<file path="src/rtl/hazard_fwd_pkg.sv">
// Shared select encodings and shadow-stage records for the hazard/forwarding controller.
package hazard_fwd_pkg;

   localparam logic [1:0] FWD_REG = 2'b00;
   localparam logic [1:0] FWD_WB  = 2'b01;
   localparam logic [1:0] FWD_ALU = 2'b10;

   localparam int RA_W = 5;

   typedef struct packed {
      logic            valid;
      logic [RA_W-1:0] rd;
      logic            rw;
      logic            mr;
   } ex_stage_t;

   // Only the fields the forwarding compare needs survive past EX.
   typedef struct packed {
      logic            valid;
      logic [RA_W-1:0] rd;
      logic            rw;
   } mem_stage_t;

endpackage

</file>
<file path="src/rtl/hazard_fwd_ctrl_fwd_src_sel.sv">
// Per-operand forwarding source priority: younger EX ALU result beats older MEM writeback.
module fwd_src_sel
   import hazard_fwd_pkg::*;
(
   input  logic [RA_W-1:0] rs,
   input  logic            used,
   input  ex_stage_t       ex,
   input  mem_stage_t      mem,
   output logic [1:0]      sel
);

   // Loads in EX never forward here; the load-use stall covers them.
   always_comb begin
      sel = FWD_REG;
      if (used && rs != '0) begin
         if (ex.valid && ex.rw && !ex.mr && ex.rd == rs)
            sel = FWD_ALU;
         else if (mem.valid && mem.rw && mem.rd == rs)
            sel = FWD_WB;
      end
   end

endmodule

</file>
<file path="src/rtl/hazard_fwd_ctrl.sv">
// Hazard and forwarding controller for the 5-stage RV32 pipeline: shadow pipe,
// registered forwarding selects, load-use stall, branch flush and event counters.
module hazard_fwd_ctrl
   import hazard_fwd_pkg::*;
#(
   parameter int REGADDR_W = RA_W,
   parameter int CNT_W     = 32
) (
   input  logic                 clk,
   input  logic                 rst,
   input  logic                 pipe_hold,
   input  logic                 id_valid,
   input  logic [REGADDR_W-1:0] id_rs1,
   input  logic [REGADDR_W-1:0] id_rs2,
   input  logic                 id_uses_rs1,
   input  logic                 id_uses_rs2,
   input  logic [REGADDR_W-1:0] id_rd,
   input  logic                 id_regwrite,
   input  logic                 id_memread,
   input  logic                 ex_branch_taken,
   output logic [1:0]           fwd_a_sel,
   output logic [1:0]           fwd_b_sel,
   output logic                 pc_stall,
   output logic                 ifid_stall,
   output logic                 ifid_flush,
   output logic                 idex_bubble,
   output logic [CNT_W-1:0]     stall_cnt,
   output logic [CNT_W-1:0]     flush_cnt
);

   ex_stage_t  ex_q;
   mem_stage_t mem_q;
   logic       act;
   logic       lu;
   logic       fl;
   logic [1:0] sel_a;
   logic [1:0] sel_b;

   assign act = !rst && !pipe_hold;

   assign lu = id_valid && ex_q.valid && ex_q.mr && (ex_q.rd != '0) &&
               ((id_uses_rs1 && id_rs1 == ex_q.rd) ||
                (id_uses_rs2 && id_rs2 == ex_q.rd));

   assign fl = ex_branch_taken && ex_q.valid;

   // Flush wins over load-use: the stalled ID instruction is wrong-path.
   always_comb begin
      ifid_flush  = 1'b0;
      idex_bubble = 1'b0;
      pc_stall    = 1'b0;
      ifid_stall  = 1'b0;
      if (act) begin
         ifid_flush  = fl;
         idex_bubble = fl || lu;
         pc_stall    = lu && !fl;
         ifid_stall  = lu && !fl;
      end
   end

   fwd_src_sel u_sel_a (
      .rs   (id_rs1),
      .used (id_uses_rs1),
      .ex   (ex_q),
      .mem  (mem_q),
      .sel  (sel_a)
   );

   fwd_src_sel u_sel_b (
      .rs   (id_rs2),
      .used (id_uses_rs2),
      .ex   (ex_q),
      .mem  (mem_q),
      .sel  (sel_b)
   );

   always_ff @(posedge clk) begin
      if (rst) begin
         ex_q      <= '0;
         mem_q     <= '0;
         fwd_a_sel <= FWD_REG;
         fwd_b_sel <= FWD_REG;
         stall_cnt <= '0;
         flush_cnt <= '0;
      end else if (!pipe_hold) begin
         ex_q.valid <= id_valid && !idex_bubble;
         ex_q.rd    <= id_rd;
         ex_q.rw    <= id_regwrite;
         ex_q.mr    <= id_memread;
         mem_q.valid <= ex_q.valid;
         mem_q.rd    <= ex_q.rd;
         mem_q.rw    <= ex_q.rw;
         fwd_a_sel <= idex_bubble ? FWD_REG : sel_a;
         fwd_b_sel <= idex_bubble ? FWD_REG : sel_b;
         if (pc_stall && stall_cnt != '1)
            stall_cnt <= stall_cnt + CNT_W'(1);
         if (ifid_flush && flush_cnt != '1)
            flush_cnt <= flush_cnt + CNT_W'(1);
      end
   end

endmodule

</file>
<file path="config.mk">
export PLATFORM = ihp-sg13g2
export DESIGN_NAME = hazard_fwd_ctrl
export DESIGN_NICKNAME = d
export VERILOG_FILES = /design/src/rtl/hazard_fwd_pkg.sv /design/src/rtl/hazard_fwd_ctrl_fwd_src_sel.sv /design/src/rtl/hazard_fwd_ctrl.sv
export SDC_FILE = /design/constraint.sdc
export NUM_CORES = 1
export LEC_CHECK = 0
export ABC_CLOCK_PERIOD_IN_PS = 3700
export BUFFER_PORTS_ARGS = -buffer_cell sg13g2_buf_4
export CAP_MARGIN = 20
export CORE_UTILIZATION = 30
export CTS_CLUSTER_DIAMETER = 60
export CTS_CLUSTER_SIZE = 7
export DETAILED_ROUTE_END_ITERATION = 10
export HOLD_SLACK_MARGIN = 0.05
export SLEW_MARGIN = 20
export SYNTH_ARGS = -nofsm -noshare
export SYNTH_HDL_FRONTEND = slang
export SYNTH_SLANG_ARGS = --single-unit
</file>
<file path="constraint.sdc">
create_clock -name clk -period 3.7 [get_ports clk]
set_input_delay 0.74 -clock clk [delete_from_list [all_inputs] [get_ports clk]]
set_output_delay 0.74 -clock clk [all_outputs]
set_load 0.005 [all_outputs]
</file>
==> reports/qor.yml <==
grt_max_degree: 17
worstMarginPinSlew_ns: 0.491
clock_sinks: 83
avgSynthCellArea_um2: 16.4
drv_slew: 0
holdCritStartpoint: "fwd_a_sel[1]"
track_usage_pct: 5.73
cts.reportedPaths.clkPinSlew_ns: 0.03
syn-cell-area_um2: 8340
yosys_register_bits: 83
numPortBuffers: 95
period_minus_slack_ns: 2.44
post-route-util_pct: 41.1
fin_nets: 724
synth_cell_type_count: 33
die_w_um: 202
core_um2: 27000
gp_congestion: 0.520
routed_wl_um: 16700
die_h_um: 202
power_frac_clock_pct: 42.5
rsz0062_at_grt: "false"
fin_crit_sh_pct: 65.9
cts_tree: "built"
multi_input_area_um2: 3960
syn_to_final_growth_pct: 33.0
finalSetupViolCount: 0
synth_top_cell_by_area: "dfrbpq_1"
taps: 0
worstReg2RegStart: "ex_q[3]"
htree_levels: 4
wl_per_cell_um: 23.4
cts_buffers: 17
max_cap_viol_count: 0
post-cts-setup-buffers: 0
worst_ep_required_time_ns: 2.96
via_count: 3818
fin_worst_skew_ns: 0.00625
crit_type: "in2out"
status: "finished with violations"
final.setup.tns_ns: 0
route.detailed.drc: 0
cp-start-kind: "input pin"
drv_fanout: 1
start_util_pct: 30.9
post_cts_resized: 0
dieArea_um2: 40700
dp_hpwl_um: 13200
p_int_mw: 1.91
cts_hold_buf: 0
whs_ns: 0.284
grt_overflow: 0
end_kind: "output pin"
synth_top_area_share_pct: 48.8
drt-initial-drc-count: 200
p_sw_mw: 0.347
pwr_density_cell_nw_per_um2: 204
maxSlewHeadroom_pct: 80.4
fmax_mhz: 410
grt_pass1_vias: 4119
diodes: 0
ios: 96
grt_pass1_wl_um: 26800
hold_viol: 0
postRouteAntennaNets: 0
worstSetupStartpoint: "id_rs2[1]"
ys_seq_area_share_pct: 48.8
p_sw_share_pct: 15.4
antenna_found_initial: 0
regArea_um2: 4070
fill_cells: 1690
drive_above_1_share_pct: 17.3
syn_inst: 508
drt_pre_antenna_iters: 4
peakVddDrop_uv: 3170
crit_path_max_fanout: 5
yosysWarnings: 1
leakagePower_nw: 1050
hold_path_class: "reg2reg"
rows: 43
clock_path_buffers: 2
clock_latency_ns: 0.30
synth_area_leaders: "dfrbpq_1, nor2_1, xnor2_1"
clockRootBuffer: "buf_8"
routed_via_density: 5.37
violations: "max-fanout violations"
crit_arrival_ns: 1.70
seqPwrFrac_pct: 54.4
power_frac_comb_pct: 3.0
## layout by cell type (no fill, tap or decap), types with 16 or more instances in the layout
master    instances
a21oi_1          24
buf_1            25
buf_16           16
buf_4            95
dfrbpq_1         83
inv_1            27
nand2_1          39
nand2b_1         16
nand3_1          27
nand4_1          23
nor2_1           63
nor3_1           22
nor4_1           21
tiehi            83
xnor2_1          28
xor2_1           28
## Yosys cell counts
cell,instances
and3_1,11
buf_4,2
buf_1,26
nor4_1,21
a21oi_1,24
nand3_1,27
a221oi_1,1
tiehi,1
nand2b_1,16
nand4_1,23
mux2_1,9
nand2b_2,1
nand2_2,1
nor3_2,3
nor4_2,5
a22oi_1,1
nand2_1,39
o21ai_1,11
nor2b_1,11
nor3_1,22
nor2_1,63
nand3b_1,5
buf_2,1
a21o_1,1
or2_1,6
inv_2,1
and4_1,9
inv_1,14
xnor2_1,28
or4_1,3
dfrbpq_1,83
and2_1,11
xor2_1,28
## stage by stage
| step | instances | cell area [µm²] | setup slack, ns | total power, mW |
|---|---|---|---|---|
| after CTS | 711 | 11100 | 1.26 | 2.28 |
| after global routing | 711 | 11100 | 1.17 | 2.33 |
| final | 711 | 11100 | 1.26 | 2.26 |
| after global placement | 681 | 10300 | 1.24 | 1.31 |
| after floorplan | 590 | 8930 | 1.43 | 1.28 |
| after detailed placement | 681 | 10300 | 1.18 | 1.31 |
## sequential cells by signal, indices dropped and copies added, names as in the netlist
register,count
flush_cnt,32
stall_cnt,32
ex_q,8
mem_q,7
fwd_a_sel,2
fwd_b_sel,2
## worst paths after layout
path / slack, ns / cells after the start / end
min reg2reg: 0.28 / 2 / fwd_a_sel[1]
min: 0.28 / 2 / fwd_a_sel[1]
max: 1.26 / 7 / idex_bubble
max reg2reg: 1.70 / 9 / stall_cnt[22]
## logic make-up after synthesis
logic type      share of synthesized area, %
compound gates                          4.26
simple gates                            31.5
flops                                   48.8
mux                                     1.96
xor+xnor                                9.75
buf+inv                                 3.72
other cells                           0.0870
## worst max-delay path, cell delays in order
cell	delay, ns
buf_4	0.06
xor2_1	0.09
nor3_1	0.19
a22oi_1	0.23
nand3b_1	0.17
nand2_1	0.10
buf_4	0.11
## layout make-up
cell class | instances | share of cell area [%]
repair buffers | 120 | 14.1
flip-flops and latches | 83 | 36.7
clock buffers | 17 | 6.76
multi-input cells | 380 | 35.7
clock inverters | 13 | 0.638
inverters | 15 | 0.753
tie cells | 83 | 5.43
## layer usage
layer   routed length, µm  track usage (%)
Metal4                124                0
Metal3               7270             9.30
Metal2               9260             14.1
Metal5                  0                0
## power by group through the flow
stage | sequential (mW) | clock, mW | combinational (mW)
after CTS | 1.23 | 0.980 | 0.0680
after detailed placement | 1.24 | 0 | 0.0676
final | 1.23 | 0.960 | 0.0688
after global routing | 1.23 | 1.02 | 0.0776
after floorplan | 1.24 | 0 | 0.0420
after global placement | 1.24 | 0 | 0.0669
Power figures use the tool's default switching activity.
